### src/rtl/msc_note_sequencer.sv
// Score ROM note sequencer driving the tone generator; MSC_LOOP_EN makes END restart the score instead of finishing.
// Tone starts 3 edges after play is sampled, and there is no backpressure: stop aborts to IDLE on the next edge.
module msc_note_sequencer #(
    parameter int ADDR_W   = 6,
    parameter int BEAT_DIV = 1000000,
    parameter int GAP_CYC  = 40000
) (
    input  logic              C4m,
    input  logic              Re,
    input  logic              play,
    input  logic              stop,
    output logic [ADDR_W-1:0] rom_addr,
    input  logic [7:0]        rom_data,
    output logic              tone_en,
    output logic [13:0]       tone_div,
    output logic              note_strobe,
    output logic              busy,
    output logic              done
);

    typedef enum logic [2:0] {
        S_IDLE,
        S_FETCH,
        S_WAIT,
        S_PLAY,
        S_GAP,
        S_DONE
    } state_t;

    localparam int PW = (BEAT_DIV > 1) ? $clog2(BEAT_DIV) : 1;
    localparam int GW = (GAP_CYC > 1) ? $clog2(GAP_CYC) : 1;
    localparam logic [PW-1:0] PRESC_LAST = PW'(BEAT_DIV - 1);
    localparam logic [GW-1:0] GAP_LAST   = GW'((GAP_CYC > 0) ? GAP_CYC - 1 : 0);

    state_t              state_q, state_d;
    logic [ADDR_W-1:0]   addr_q, addr_d;
    logic                tone_en_q, tone_en_d;
    logic [13:0]         div_q, div_d;
    logic                strobe_q, strobe_d;
    logic                busy_q, busy_d;
    logic                done_q, done_d;
    logic [PW-1:0]       presc_q, presc_d;
    logic [2:0]          beat_q, beat_d;
    logic [2:0]          len_q, len_d;
    logic [GW-1:0]       gap_q, gap_d;
    logic [4:0]          code;

    assign code = rom_data[7:3];

    // Equal-tempered half-periods from C4 upward, in 4 MHz cycles.
    function automatic logic [13:0] note_div(input logic [4:0] c);
        case (c)
            5'd1:    note_div = 14'd7645;
            5'd2:    note_div = 14'd7215;
            5'd3:    note_div = 14'd6810;
            5'd4:    note_div = 14'd6428;
            5'd5:    note_div = 14'd6067;
            5'd6:    note_div = 14'd5727;
            5'd7:    note_div = 14'd5405;
            5'd8:    note_div = 14'd5102;
            5'd9:    note_div = 14'd4816;
            5'd10:   note_div = 14'd4545;
            5'd11:   note_div = 14'd4290;
            5'd12:   note_div = 14'd4050;
            5'd13:   note_div = 14'd3822;
            5'd14:   note_div = 14'd3608;
            5'd15:   note_div = 14'd3405;
            5'd16:   note_div = 14'd3214;
            5'd17:   note_div = 14'd3034;
            5'd18:   note_div = 14'd2863;
            5'd19:   note_div = 14'd2703;
            5'd20:   note_div = 14'd2551;
            5'd21:   note_div = 14'd2408;
            5'd22:   note_div = 14'd2273;
            5'd23:   note_div = 14'd2145;
            5'd24:   note_div = 14'd2025;
            5'd25:   note_div = 14'd1911;
            5'd26:   note_div = 14'd1804;
            5'd27:   note_div = 14'd1703;
            5'd28:   note_div = 14'd1607;
            5'd29:   note_div = 14'd1517;
            5'd30:   note_div = 14'd1432;
            default: note_div = 14'd0;
        endcase
    endfunction

    always_comb begin
        state_d   = state_q;
        addr_d    = addr_q;
        tone_en_d = tone_en_q;
        div_d     = div_q;
        strobe_d  = 1'b0;
        done_d    = 1'b0;
        presc_d   = presc_q;
        beat_d    = beat_q;
        len_d     = len_q;
        gap_d     = gap_q;

        if (stop && state_q != S_IDLE) begin
            state_d   = S_IDLE;
            addr_d    = '0;
            tone_en_d = 1'b0;
            presc_d   = '0;
            beat_d    = '0;
            gap_d     = '0;
        end else begin
            case (state_q)
                S_IDLE: begin
                    addr_d = '0;
                    if (play && !stop) state_d = S_FETCH;
                end
                S_FETCH: state_d = S_WAIT;
                S_WAIT: begin
                    if (code == 5'd31) begin
                        done_d = 1'b1;
`ifdef MSC_LOOP_EN
                        addr_d  = '0;
                        state_d = S_FETCH;
`else
                        state_d = S_DONE;
`endif
                    end else begin
                        state_d   = S_PLAY;
                        strobe_d  = 1'b1;
                        tone_en_d = (code != 5'd0);
                        if (code != 5'd0) div_d = note_div(code);
                        len_d     = rom_data[2:0];
                        presc_d   = '0;
                        beat_d    = '0;
                    end
                end
                S_PLAY: begin
                    if (presc_q == PRESC_LAST) begin
                        presc_d = '0;
                        if (beat_q == len_q) begin
                            tone_en_d = 1'b0;
                            beat_d    = '0;
                            if (GAP_CYC == 0) begin
                                addr_d  = addr_q + ADDR_W'(1);
                                state_d = S_FETCH;
                            end else begin
                                gap_d   = '0;
                                state_d = S_GAP;
                            end
                        end else begin
                            beat_d = beat_q + 3'd1;
                        end
                    end else begin
                        presc_d = presc_q + PW'(1);
                    end
                end
                S_GAP: begin
                    if (gap_q == GAP_LAST) begin
                        gap_d   = '0;
                        addr_d  = addr_q + ADDR_W'(1);
                        state_d = S_FETCH;
                    end else begin
                        gap_d = gap_q + GW'(1);
                    end
                end
                S_DONE: begin
                    addr_d  = '0;
                    state_d = S_IDLE;
                end
                default: begin
                    addr_d    = '0;
                    tone_en_d = 1'b0;
                    state_d   = S_IDLE;
                end
            endcase
        end

        busy_d = (state_d != S_IDLE);
    end

    always_ff @(posedge C4m or negedge Re) begin
        if (!Re) begin
            state_q   <= S_IDLE;
            addr_q    <= '0;
            tone_en_q <= 1'b0;
            div_q     <= '0;
            strobe_q  <= 1'b0;
            busy_q    <= 1'b0;
            done_q    <= 1'b0;
            presc_q   <= '0;
            beat_q    <= '0;
            len_q     <= '0;
            gap_q     <= '0;
        end else begin
            state_q   <= state_d;
            addr_q    <= addr_d;
            tone_en_q <= tone_en_d;
            div_q     <= div_d;
            strobe_q  <= strobe_d;
            busy_q    <= busy_d;
            done_q    <= done_d;
            presc_q   <= presc_d;
            beat_q    <= beat_d;
            len_q     <= len_d;
            gap_q     <= gap_d;
        end
    end

    assign rom_addr    = addr_q;
    assign tone_en     = tone_en_q;
    assign tone_div    = div_q;
    assign note_strobe = strobe_q;
    assign busy        = busy_q;
    assign done        = done_q;

endmodule
### config.mk
export PLATFORM = asap7
export DESIGN_NAME = msc_note_sequencer
export DESIGN_NICKNAME = d
export VERILOG_FILES = /design/src/rtl/msc_note_sequencer.sv
export SDC_FILE = /design/constraint.sdc
export NUM_CORES = 1
export LEC_CHECK = 0
export BUFFER_PORTS_ARGS = -buffer_cell BUFx2_ASAP7_75t_R
export CAP_MARGIN = 20
export CORE_MARGIN = 2
export CORE_UTILIZATION = 55
export CORNER = TC
export DETAILED_ROUTE_END_ITERATION = 8
export PLACE_DENSITY = 0.91
export SETUP_SLACK_MARGIN = 15.0
export SLEW_MARGIN = 30
export SYNTH_ARGS = -nofsm -noshare
export SYNTH_HDL_FRONTEND = slang
export SYNTH_SLANG_ARGS = --single-unit
### constraint.sdc
# times in ps, capacitances in fF
create_clock -name C4m -period 375 [get_ports C4m]
set_clock_uncertainty 15 [all_clocks]
set_input_delay 18.75 -clock C4m [delete_from_list [all_inputs] [get_ports C4m]]
set_output_delay 18.75 -clock C4m [all_outputs]
set_load 1 [all_outputs]
==> results of run 1 <==
## final cells by class
class	instances	area, um^2
flip-flops and latches	68	25.8
repair buffers	104	8.41
tie cells	69	3.02
well taps	76	2.22
inverters	41	1.87
clock inverters	2	0.160
clock buffers	14	1.49
fillers	497	32.6
multi-input cells	311	32.5
## stage by stage
step	instance area, um^2	power [mW]	hold slack [ps]
global placement	70.7	0.558	31.2
detailed placement	70.7	0.565	31.5
floorplan	65.2	0.492	-17.4
CTS	75.0	0.734	2.40
global route	75.5	0.766	0.0459
finish	75.5	0.740	0.584
## worst reg2reg max path, stage by stage (launching register included)
cell and delay [ps]:
DFFASRHQNx1 70, OR4x1 50, NOR2x1 18, AND4x2 41
AOI21x1 17, BUFx6f 22, OR5x1 64, OAI21x1 19
AND3x1 27
## synthesized netlist by cell type, types with 2 or more instances
cell type,number,area (um^2)
AND2x2,22,1.92
AND3x1,28,2.45
AND4x1,8,0.816
AND5x1,4,0.467
AO21x1,33,2.89
AO221x1,6,0.875
AO31x2,2,0.467
AO32x1,3,0.350
AOI21x1,8,0.933
BUFx2,21,1.53
BUFx3,2,0.175
BUFx6f,2,0.292
DFFASRHQNx1,68,25.8
INVx1,39,1.71
NAND2x1,34,2.97
NAND3x1,2,0.321
NOR2x1,17,1.49
NOR3x1,2,0.321
OA211x2,16,1.87
OA21x2,20,2.04
OAI21x1,21,2.45
OR2x2,14,1.22
OR3x1,28,2.45
OR4x1,11,1.12
OR5x1,6,0.700
XNOR2x1,2,0.350
XNOR2x2,3,0.481
XOR2x2,14,2.25
## sequential cells by signal, indices dropped and copies added (netlist names)
signal	flops
gap_q	16
len_q	3
state_q	3
busy	1
tone_en	1
presc_q	20
rom_addr	6
beat_q	3
done	1
tone_div	13
note_strobe	1
## power groups by stage
stage                     Combinational, mW  Sequential [mW]  Clock [mW]
after floorplan                       0.243            0.250           0
after global placement                0.307            0.251           0
after detailed placement              0.312            0.252           0
after CTS                             0.347            0.242       0.145
after global routing                  0.370            0.245       0.152
final                                 0.353            0.243       0.144
## worst paths after layout
kind	start	slack, ps	cells after the start	endpoint
worst max-delay path	presc_q[1]$_DFFE_PN0P_	14	8	gap_q[14]$_DFFE_PN0P_
worst max register to register	presc_q[1]$_DFFE_PN0P_	14	8	gap_q[14]$_DFFE_PN0P_
min in group C4m	rom_data[1]	5	5	len_q[1]$_DFFE_PN0P_
worst min register to register	tone_div[4]$_DFFE_PN0P_	41	1	tone_div[4]$_DFFE_PN0P_
worst min-delay path	Re	0.6	5	tone_div[12]$_DFFE_PN0P_
max in group asynchronous	Re	278	5	tone_div[4]$_DFFE_PN0P_
## per-layer routing
layer  global-route usage  vias up
M7               0.000806        -
M1                      -     1805
M5                 0.0209        2
M3                  0.151      322
M4                 0.0192       31
M6                      0        2
M2                  0.163     2667
## cells in the final DEF, fill, tap and decap left out, types with 2 or more instances in the layout
cell type,instances
AO221x1,6
AO32x1,3
OA21x2,20
BUFx2,65
NAND3x1,2
OA211x2,16
OR4x1,11
AO21x1,32
OAI21x1,21
OR5x1,5
XNOR2x2,3
AND3x1,28
AO31x2,2
OR2x2,14
BUFx8,2
BUFx10,2
OR3x1,28
NAND2x1,34
INVx2,3
TIEHIx1,68
BUFx3,47
AND4x1,7
DFFASRHQNx1,68
XNOR2x1,2
NOR2x1,17
AND5x1,4
XOR2x2,14
INVx1,37
NOR3x1,2
INVx3,2
AOI21x1,8
BUFx6f,2
AND2x2,22
## cell families after synthesis
| group | after synthesis |
|---|---|
| AND/OR/NAND/NOR | 178 |
| AO/OA/AOI/OAI | 113 |
| flip-flops | 68 |
| buffers and inverters | 66 |
| XOR/XNOR | 19 |
| other | 2 |
| adder cells (fa/ha/maj) | 1 |
## what timing repair did
item                                    CTS  global route
pin swaps                                 4            13
gates resized for setup                   2             2
setup buffers                            15             3
hold endpoints to repair                 46             2
endpoints found under the setup margin   16            12
hold buffers                             18             2
==> summary.md, run 1 <==
| Metric | Value |
|---|---|
| Ports | 36 |
| Pin count of the biggest net entering global routing | 37 |
| Reg power frac | 0.328 |
| Highest routed layer | M7 |
| Post-route setup TNS | 0 ps |
| WS Path Type | reg -> reg |
| Layout Nets | slightly above 600 |
| Port Buffers | 34 |
| Core Util, Final | 0.699 |
| ANT nets after route | 0 |
| Worst-path cell chain | OR4x1, NOR2x1, AND4x2, AOI21x1, BUFx6f, OR5x1, OAI21x1, AND3x1 |
| CP startpoint kind | register |
| GP Congestion | approximately 0.57 |
| Largest family of logic cells by synthesized area | simple AND/OR/NAND/NOR gates |
| Clock Pin Slew Worst Setup and Hold Paths | approximately 35 ps |
| Final WL | roughly 1300 um |
| Asr flop ratio synth | 1.00 |
| Mapped Cells | about 450 |
| DR WL M3 | around 660 um |
| N_diodes | 0 |
| Placed Cells incl. Taps | around 630 |
| Switching Fraction | 0.380 |
| Internal power | ~0.46 mW |
| Net Sw Power | 0.281 mW |
| First-pass GRT wire length | 2090 um |
| Routed wire per std cell | around 1.8 um |
| HPWL after DPL | about 880 um |
| Slowest cell delay on critical path | between 60 and 70 ps |
| Worst-case clock buffer depth | 2 |
| CP Buf/Inv Count | 1 |
| Starting Density | 0.576 |
| Hold Vio Cnt, Final | 0 |
| Post-synthesis xor/xnor area fraction | 0.0495 |
| Routed wl M4 | about 130 um |
| Simple-gate share of the synthesized area | 0.268 |
| Logic gate share of total power | 0.477 |
| Clock Sinks | slightly below 70 |
| Root buf cell | BUFx2 |
| Final Max Slew Viols | 0 |
| Clock power frac | 0.195 |
| Vias/cell | just over 7 |
| Final period utilization | 0.963 |
| Sequential element share of the synthesized area | 0.414 |
| Area grow syn2layout | 21.4% |
| Vias in the first global route | approximately 4400 |
| Drt first-iter violations | between 150 and 200 |
| Num rows | 38 |
| Worst EP arrival | between 300 and 400 ps |
| P_leak | 56.7 nW |
| Fmax | ~2.8 GHz |
| YS warnings | 1 |
| RSZ-0062 raised after global routing | true |
| Hold WC Path Type | in -> async |
| DR DRC count | 0 |
| Syn avg cell area | around 0.14 um^2 |
| Crit end category | register |
| Drt pass-1 iters | 4 |
| CTS tree | done |
| Via count | ~4800 |
| Overflow after GRT | 0 |
| CTS HTree Levels | 3 |
| Die Width | 14.6 um |
| Layout Cells excl Fill | 685 |
| Slowest-stage cell, CP | DFFASRHQNx1 |
| Synth Register Bits | 68 |
| CP delay by family, top | simple AND/OR/NAND/NOR gates |
| PD cells | approximately 9800 nW/um^2 |
| Die ar. | ~210 um^2 |
| Core area | between 100 and 150 um^2 |
| Max Cap Viol | 0 |
| Finish-stage setup viols | 0 |
| Post-Syn Area | ~62 um^2 |
| Post-synthesis compound-gate area fraction | 0.203 |
| Worst slew margin | 0.545 |
| Pre-CTS WS | between 3 and 4 ps |
| Die Y | approximately 15 um |
| Main flop type after synthesis | DFFASRHQNx1 |
| VDD IR max | approximately 0.0038 V |
| Worst EP required | just over 400 ps |
| Period minus WS final | around 360 ps |
| Setup ws final | 13.8 ps |
| Share of layout cells above drive strength 1 | 0.366 |
| Netlist cell types | 39 |
| Worst-Skew Late Latency | approximately 66 ps |
| Wl on M2 | 438 um |
| Status | complete, no violations |
| Max FO, Critical Path | 5 |
| Num CTS Buffers | 9 |
| Synthesized-area fraction occupied by adder cells | 0.00211 |
| Slew @ Worst Pin | 146 ps |
| All-Layer GR Usage | 0.0728 |
(Power assumes the default switching activity.)
==> run 2: changes to the inputs <==
Settings changed: CAP_MARGIN 20 to default, MAX_ROUTING_LAYER from default to M5.
==> run 2 against run 1 <==
- non-clock buffer count is 3 lower
- via count is 2.2% lower
- sequential power hardly changed
- critical path depth stayed put
- combinational power hardly changed
- first-iteration DRC count is 1.1% higher
- routed wire length is 5.0% lower
==> summary.md, run 2 (synthesis results as in run 1) <==
| Metric | Value |
|---|---|
| Status | complete, no violations |
| Reg power frac | 0.328 (about the same) |
| Worst-Skew Late Latency | 65 ps (about the same) |
| Vias in the first global route | 4273 (-3.5%) |
| Final Max Slew Viols | 0 (unchanged) |
| P_leak | 56.2 nW (-0.81%) |
| Internal power | 0.462 mW (+0.68%) |
| Clock power frac | 0.190 (-0.005) |
| Via count | 4725 (-2.2%) |
| Max reg flops | 20 (unchanged) |
| Placed Cells incl. Taps | 631 (unchanged) |
| Hold WC Path Type | in -> async |
| Reg2Reg Setup Slack | 12 ps (about the same) |
| Overflow after GRT | 0 (unchanged) |
| VDD IR max | 0.00369 V (-2.7%) |
| Worst-path cell chain | NAND2x1, OA21x2, NOR2x1, BUFx3, OR3x1, OR3x1, XOR2x2, AND2x2 |
| Net Sw Power | 0.274 mW (-2.3%) |
| Core Util, Final | 0.696 (-0.00270) |
| Pin count of the biggest net entering global routing | 37 (unchanged) |
| WS Path Type | reg -> reg |
| RSZ-0062 raised after global routing | true |
| HPWL after DPL | 860 um (-2.7%) |
| Final period utilization | 0.967 (+0.00373) |
| CTS HTree Levels | 3 (unchanged) |
| Worst slack on hold paths | 3.68 ps (+3.09 ps) |
| R2r endpoint | presc_q[4]$_DFFE_PN0P_ |
| Routed wl M4 | 126 um (-3.1%) |
| Max Cap Viol | 0 (unchanged) |
| Most used cell, CP | OR3x1 |
| CTS tree | done |
| Slew @ Worst Pin | 140 ps (-5.15 ps) |
| CP startpoint kind | register |
| Clock Sinks | 68 (unchanged) |
| Routed wire per std cell | 1.77 um (-4.4%) |
| Logic gate share of total power | 0.483 (+0.006) |
| Core area | 108 um^2 (unchanged) |
| All-Layer GR Usage | 0.0888 (+0.0159) |
| Drt first-iter violations | 179 (+1.1%) |
| ANT nets after route | 0 (unchanged) |
| GP Congestion | 0.633 (+12%) |
| Worst-case clock buffer depth | 2 (unchanged) |
| Worst-case reg-to-reg path depth | 8 (unchanged) |
| Share of layout cells above drive strength 1 | 0.362 (-0.00419) |
| Max FO, Critical Path | 6 (+1) |
| Worst EP arrival | 395 ps (about the same) |
| Worst slew margin | 0.561 (+0.0161) |
| Root buf cell | BUFx2 |
| Ports | 36 (unchanged) |
| Layout Nets | 613 (-0.49%) |
| Starting Density | 0.576 (unchanged) |
| Switching Fraction | 0.373 (-0.00711) |
| Setup ws final | 12.4 ps (-1.40 ps) |
| Hold Vio Cnt, Final | 0 (unchanged) |
| Clock Pin Slew Worst Setup and Hold Paths | 33 ps (-3 ps) |
| Pre-CTS WS | 6.13 ps (+2.77 ps) |
| Num CTS Buffers | 9 (unchanged) |
| Fmax | 2.76 GHz (-0.39%) |
| Post-route setup TNS | 0 ps (unchanged) |
| Area grow syn2layout | 20.9% |
| Crit end category | register |
| Port Buffers | 34 (unchanged) |
| Period minus WS final | 363 ps (+1.40 ps) |
| Slowest-stage cell, CP | DFFASRHQNx1 |
| Wl on M2 | 429 um (-2.1%) |
| DR WL M3 | 623 um (-6.0%) |
| N_diodes | 0 (unchanged) |
| DR DRC count | 0 (unchanged) |
| Slowest cell delay on critical path | 85 ps (+15 ps) |
| Drt pass-1 iters | 4 (unchanged) |
| Die Width | 14.6 um (unchanged) |
| PD cells | 9800 nW/um^2 (about the same) |
| Most frequent cells in the layout | DFFASRHQNx1, TIEHIx1, BUFx2 |
| Worst EP required | 407 ps (about the same) |
| Final WL | 1200 um (-5.0%) |
| Num rows | 38 (unchanged) |
| Finish-stage setup viols | 0 (unchanged) |
| Top reg by flops | presc_q |
| Die Y | 14.6 um (unchanged) |
| Launch point of the worst reg-to-reg path | state_q[2]$_DFF_PN0_ |
| Vias/cell | 6.94 (-1.6%) |
| Layout Cells excl Fill | 681 (-0.58%) |
| First-pass GRT wire length | 1960 um (-6.5%) |
| Die ar. | 214 um^2 (unchanged) |
## run 2: cell types whose count changed in the layout (fill, tap and decap cells not counted), sizes merged
cell,before,now
BUF,118,116
INV,43,41
## run 2: layer usage
layer / track usage / share of wire / vias to the layer above
M4: 0.0201 / 0.10 / 28
M5: 0.0194 / 0.020 / 0
M3: 0.141 / 0.52 / 304
M2: 0.151 / 0.36 / 2595
M7: - / 0 / -
M1: - / - / 1798
M6: - / 0 / 0
## run 2: how the worst max path moves through the flow
| stage | slack, ps | endpoint | startpoint |
|---|---|---|---|
| 2_1_floorplan | 14 | gap_q[7]$_DFFE_PN0P_ | presc_q[0]$_DFFE_PN0P_ |
| 3_3_place_gp | 13 | gap_q[10]$_DFFE_PN0P_ | presc_q[1]$_DFFE_PN0P_ |
| 3_5_place_dp | 6 | gap_q[14]$_DFFE_PN0P_ | presc_q[1]$_DFFE_PN0P_ |
| 4_1_cts | 15 | gap_q[14]$_DFFE_PN0P_ | presc_q[17]$_DFFE_PN0P_ |
| 5_1_grt | 5 | presc_q[4]$_DFFE_PN0P_ | state_q[2]$_DFF_PN0_ |
| 6_report | 12 | presc_q[4]$_DFFE_PN0P_ | state_q[2]$_DFF_PN0_ |
## run 2: repair_timing
item / CTS / global route
endpoints found under the hold margin: 45 / 0
pin swaps: 6 / 10
setup buffers: 11 / 7
gates resized for setup: 3 / 2
setup endpoints to repair: 16 / 12
hold buffers: 17 / 0
## run 2: area by class of cell
type	count	area, um^2
fillers	476	32.8
tie cells	69	3.02
clock buffers	15	1.56
well taps	76	2.22
flip-flops and latches	68	25.8
repair buffers	101	8.21
multi-input cells	311	32.5
inverters	41	1.87
## run 2: per-stage QoR
stage	power, mW	area [um^2]
detailed placement	0.563	70.7
floorplan	0.492	65.2
finish	0.737	75.2
global placement	0.558	70.7
global route	0.763	75.2
CTS	0.726	74.5
## run 2: power by group through the flow
stage                     Clock, mW  Combinational (mW)  Sequential [mW]
after global placement            0               0.307            0.251
after global routing          0.148               0.372            0.243
final                         0.140               0.356            0.241
after detailed placement          0               0.311            0.252
after floorplan                   0               0.243            0.250
after CTS                     0.141               0.345            0.240
## run 2: worst max-delay path: cells and delay by family (launching register included)
family / cells / cell delay (ps)
and+or+nand+nor: 5 / 149
DFF: 1 / 85
xor gates and xnor gates: 1 / 37
AOI/OAI and AO/OA: 1 / 32
buffers and inverters: 1 / 26
==> run 3: changes to the inputs <==
Settings changed: CORE_UTILIZATION 55 to 60, PLACE_DENSITY 0.91 to 0.93.
Clock period 375 ps to 470 ps, I/O delays scaled along.
==> run 3 against run 2 <==
- die area shrank 6.1%
- non-clock buffer count shrank 46
- worst hold slack improved by 4.4 ps
- first-iteration DRC count fell by 12%
- register-to-register slack better by 51 ps
- cell count shrank 7.0%
==> summary.md, run 3 (synthesis results as in run 1) <==
| Metric | Value |
|---|---|
| Hold WC Path Type | in -> reg |
| Clock Sinks | 68 (unchanged) |
| Vias in the first global route | 4059 (-5.0%) |
| R2r endpoint | gap_q[13]$_DFFE_PN0P_ |
| Fmax | 2.46 GHz (-11%) |
| Num rows | 37 (-2.6%) |
| N_diodes | 0 (unchanged) |
| Period minus WS final | 407 ps (+44.3 ps) |
| Starting Density | 0.617 (+0.0409) |
| Die Y | 14.2 um (-3.1%) |
| Final WL | 1160 um (-3.5%) |
| Hold depth | 4 |
| Core area | 101 um^2 (-6.6%) |
| Area grow syn2layout | 13.9% |
| Worst slew margin | 0.485 (-0.0764) |
| Crit end category | register |
| Vias/cell | 7.12 (+2.6%) |
| Min-delay src | rom_data[5] |
| Final Max Slew Viols | 0 (unchanged) |
| Hold path endpoint | tone_div[2]$_DFFE_PN0P_ |
| Final period utilization | 0.866 (-0.101) |
| Most frequent cells in the layout | DFFASRHQNx1, TIEHIx1, BUFx2 |
| CP startpoint kind | register |
| VDD IR max | 0.00259 V (-30%) |
| RSZ-0062 raised after global routing | false |
| Post-route setup TNS | 0 ps (unchanged) |
| ANT nets after route | 0 (unchanged) |
| Overflow after GRT | 0 (unchanged) |
| Launch point of the worst reg-to-reg path | state_q[2]$_DFF_PN0_ |
| Finish-stage setup viols | 0 (unchanged) |
| Post-cts sizing count | 0 (-3) |
| # fillers | 482 (+1.3%) |
| First-pass GRT wire length | 1920 um (-1.7%) |
| Slew @ Worst Pin | 165 ps (+24.5 ps) |
| Post-CTS Hold Fix Bufs | 14 (-3) |
| Share of layout cells above drive strength 1 | 0.301 (-0.0614) |
| P_leak | 48.2 nW (-14%) |
| Reg2Reg Setup Slack | 63 ps (+51 ps) |
| Num CTS Buffers | 9 (unchanged) |
| Layout Nets | 567 (-7.5%) |
| CTS tree | done |
| Clock Pin Slew Worst Setup and Hold Paths | 33 ps (about the same) |
| HPWL after DPL | 846 um (-1.7%) |
| Drt pass-1 iters | 4 (unchanged) |
| Max FO, Critical Path | 15 (+9) |
| Worst-case clock buffer depth | 2 (unchanged) |
| Hold Vio Cnt, Final | 0 (unchanged) |
| DR DRC count | 0 (unchanged) |
| Pin count of the biggest net entering global routing | 40 (+8.1%) |
| Status | complete, no violations |
| Worst-Skew Late Latency | 65 ps (about the same) |
| Ports | 36 (unchanged) |
| Most used cell, CP | INVx1 |
| Worst EP required | 501 ps (+94 ps) |
| Port Buffers | 34 (unchanged) |
| Root buf cell | BUFx2 |
| Worst-case reg-to-reg path depth | 7 (-1) |
| Slowest-stage cell, CP | DFFASRHQNx1 |
| GP Congestion | 0.611 (-3.5%) |
| Worst-path cell chain | INVx1, OR3x1, INVx1, AOI21x1, OR5x1, OAI21x1, OA211x2 |
| Worst EP arrival | 438 ps (+43 ps) |
| Worst Setup SP | state_q[2]$_DFF_PN0_ |
| Max Cap Viol | 0 (unchanged) |
| All-Layer GR Usage | 0.0938 (+0.00503) |
| Slowest cell delay on critical path | 80 ps (-5 ps) |
| CTS HTree Levels | 3 (unchanged) |
| Drt first-iter violations | 157 (-12%) |
| PD cells | 7700 nW/um^2 (-21%) |
| Top reg by flops | presc_q |
| WS Path Type | reg -> reg |
| Post-CTS setup buffer count | 0 (-11) |
| Max reg flops | 20 (unchanged) |
| Routed wire per std cell | 1.83 um (+3.8%) |
| Die ar. | 201 um^2 (-6.1%) |
| Via count | 4507 (-4.6%) |
| Worst slack on hold paths | 8.03 ps (+4.35 ps) |
| Die Width | 14.2 um (-3.1%) |
[run 3: cell types whose count changed in the layout (fill, tap and decap cells not counted), sizes merged]
cell | previous run | this run
BUF | 116 | 70
[run 3: worst max-delay path, delay by kind of cell (launching register included)]
family	cells	cell delay, ps
simple gates	2	128
buf+inv	2	69
compound gates	3	92
flops	1	80
[run 3: report_power, final]
group	internal [mW]	leakage [nW]	total (mW)	switching, mW
Combinational	0.113	36.0	0.236	0.122
Clock	0.0518	1.74	0.108	0.0558
Sequential	0.170	10.4	0.202	0.0322
Total	0.335	48.2	0.546	0.210
[run 3: layer usage]
| metal | vias to the layer above | track usage | wire [um] |
|---|---|---|---|
| M1 | 1707 | - | - |
| M2 | 2444 | 0.160 | 404 |
| M3 | 330 | 0.145 | 595 |
| M4 | 26 | 0.0245 | 132 |
| M5 | 0 | 0.0204 | 29 |
| M6 | 0 | - | 0 |
| M7 | - | - | 0 |
[run 3: worst max-delay path by stage]
stage,endpoint,slack [ps],depth (start not counted)
after global routing,gap_q[10]$_DFFE_PN0P_,55,7
after detailed placement,gap_q[13]$_DFFE_PN0P_,73,7
final,gap_q[13]$_DFFE_PN0P_,63,7
after global placement,gap_q[10]$_DFFE_PN0P_,79,7
after CTS,presc_q[17]$_DFFE_PN0P_,68,7
after floorplan,presc_q[17]$_DFFE_PN0P_,100,8
[run 3: layout make-up]
class	instances	area [um^2]	area share
tap	74	2.16	0.0305
inverter	41	1.84	0.0259
sequential	68	25.8	0.364
tie	69	3.02	0.0426
timing repair buffer	55	4.07	0.0574
multi-input combinational	311	32.5	0.459
clock buffer	15	1.49	0.0210
[run 3: metrics by stage]
step	util	total power [mW]	cell area, um^2	setup slack, ps	cells
global route	0.702	0.568	70.8	55.1	633
floorplan	-	0.393	65.1	100	514
finish	0.702	0.546	70.8	63.0	633
detailed placement	0.675	0.434	68.1	73.2	601
CTS	0.700	0.545	70.6	67.7	630
global placement	0.675	0.428	68.1	79.5	601
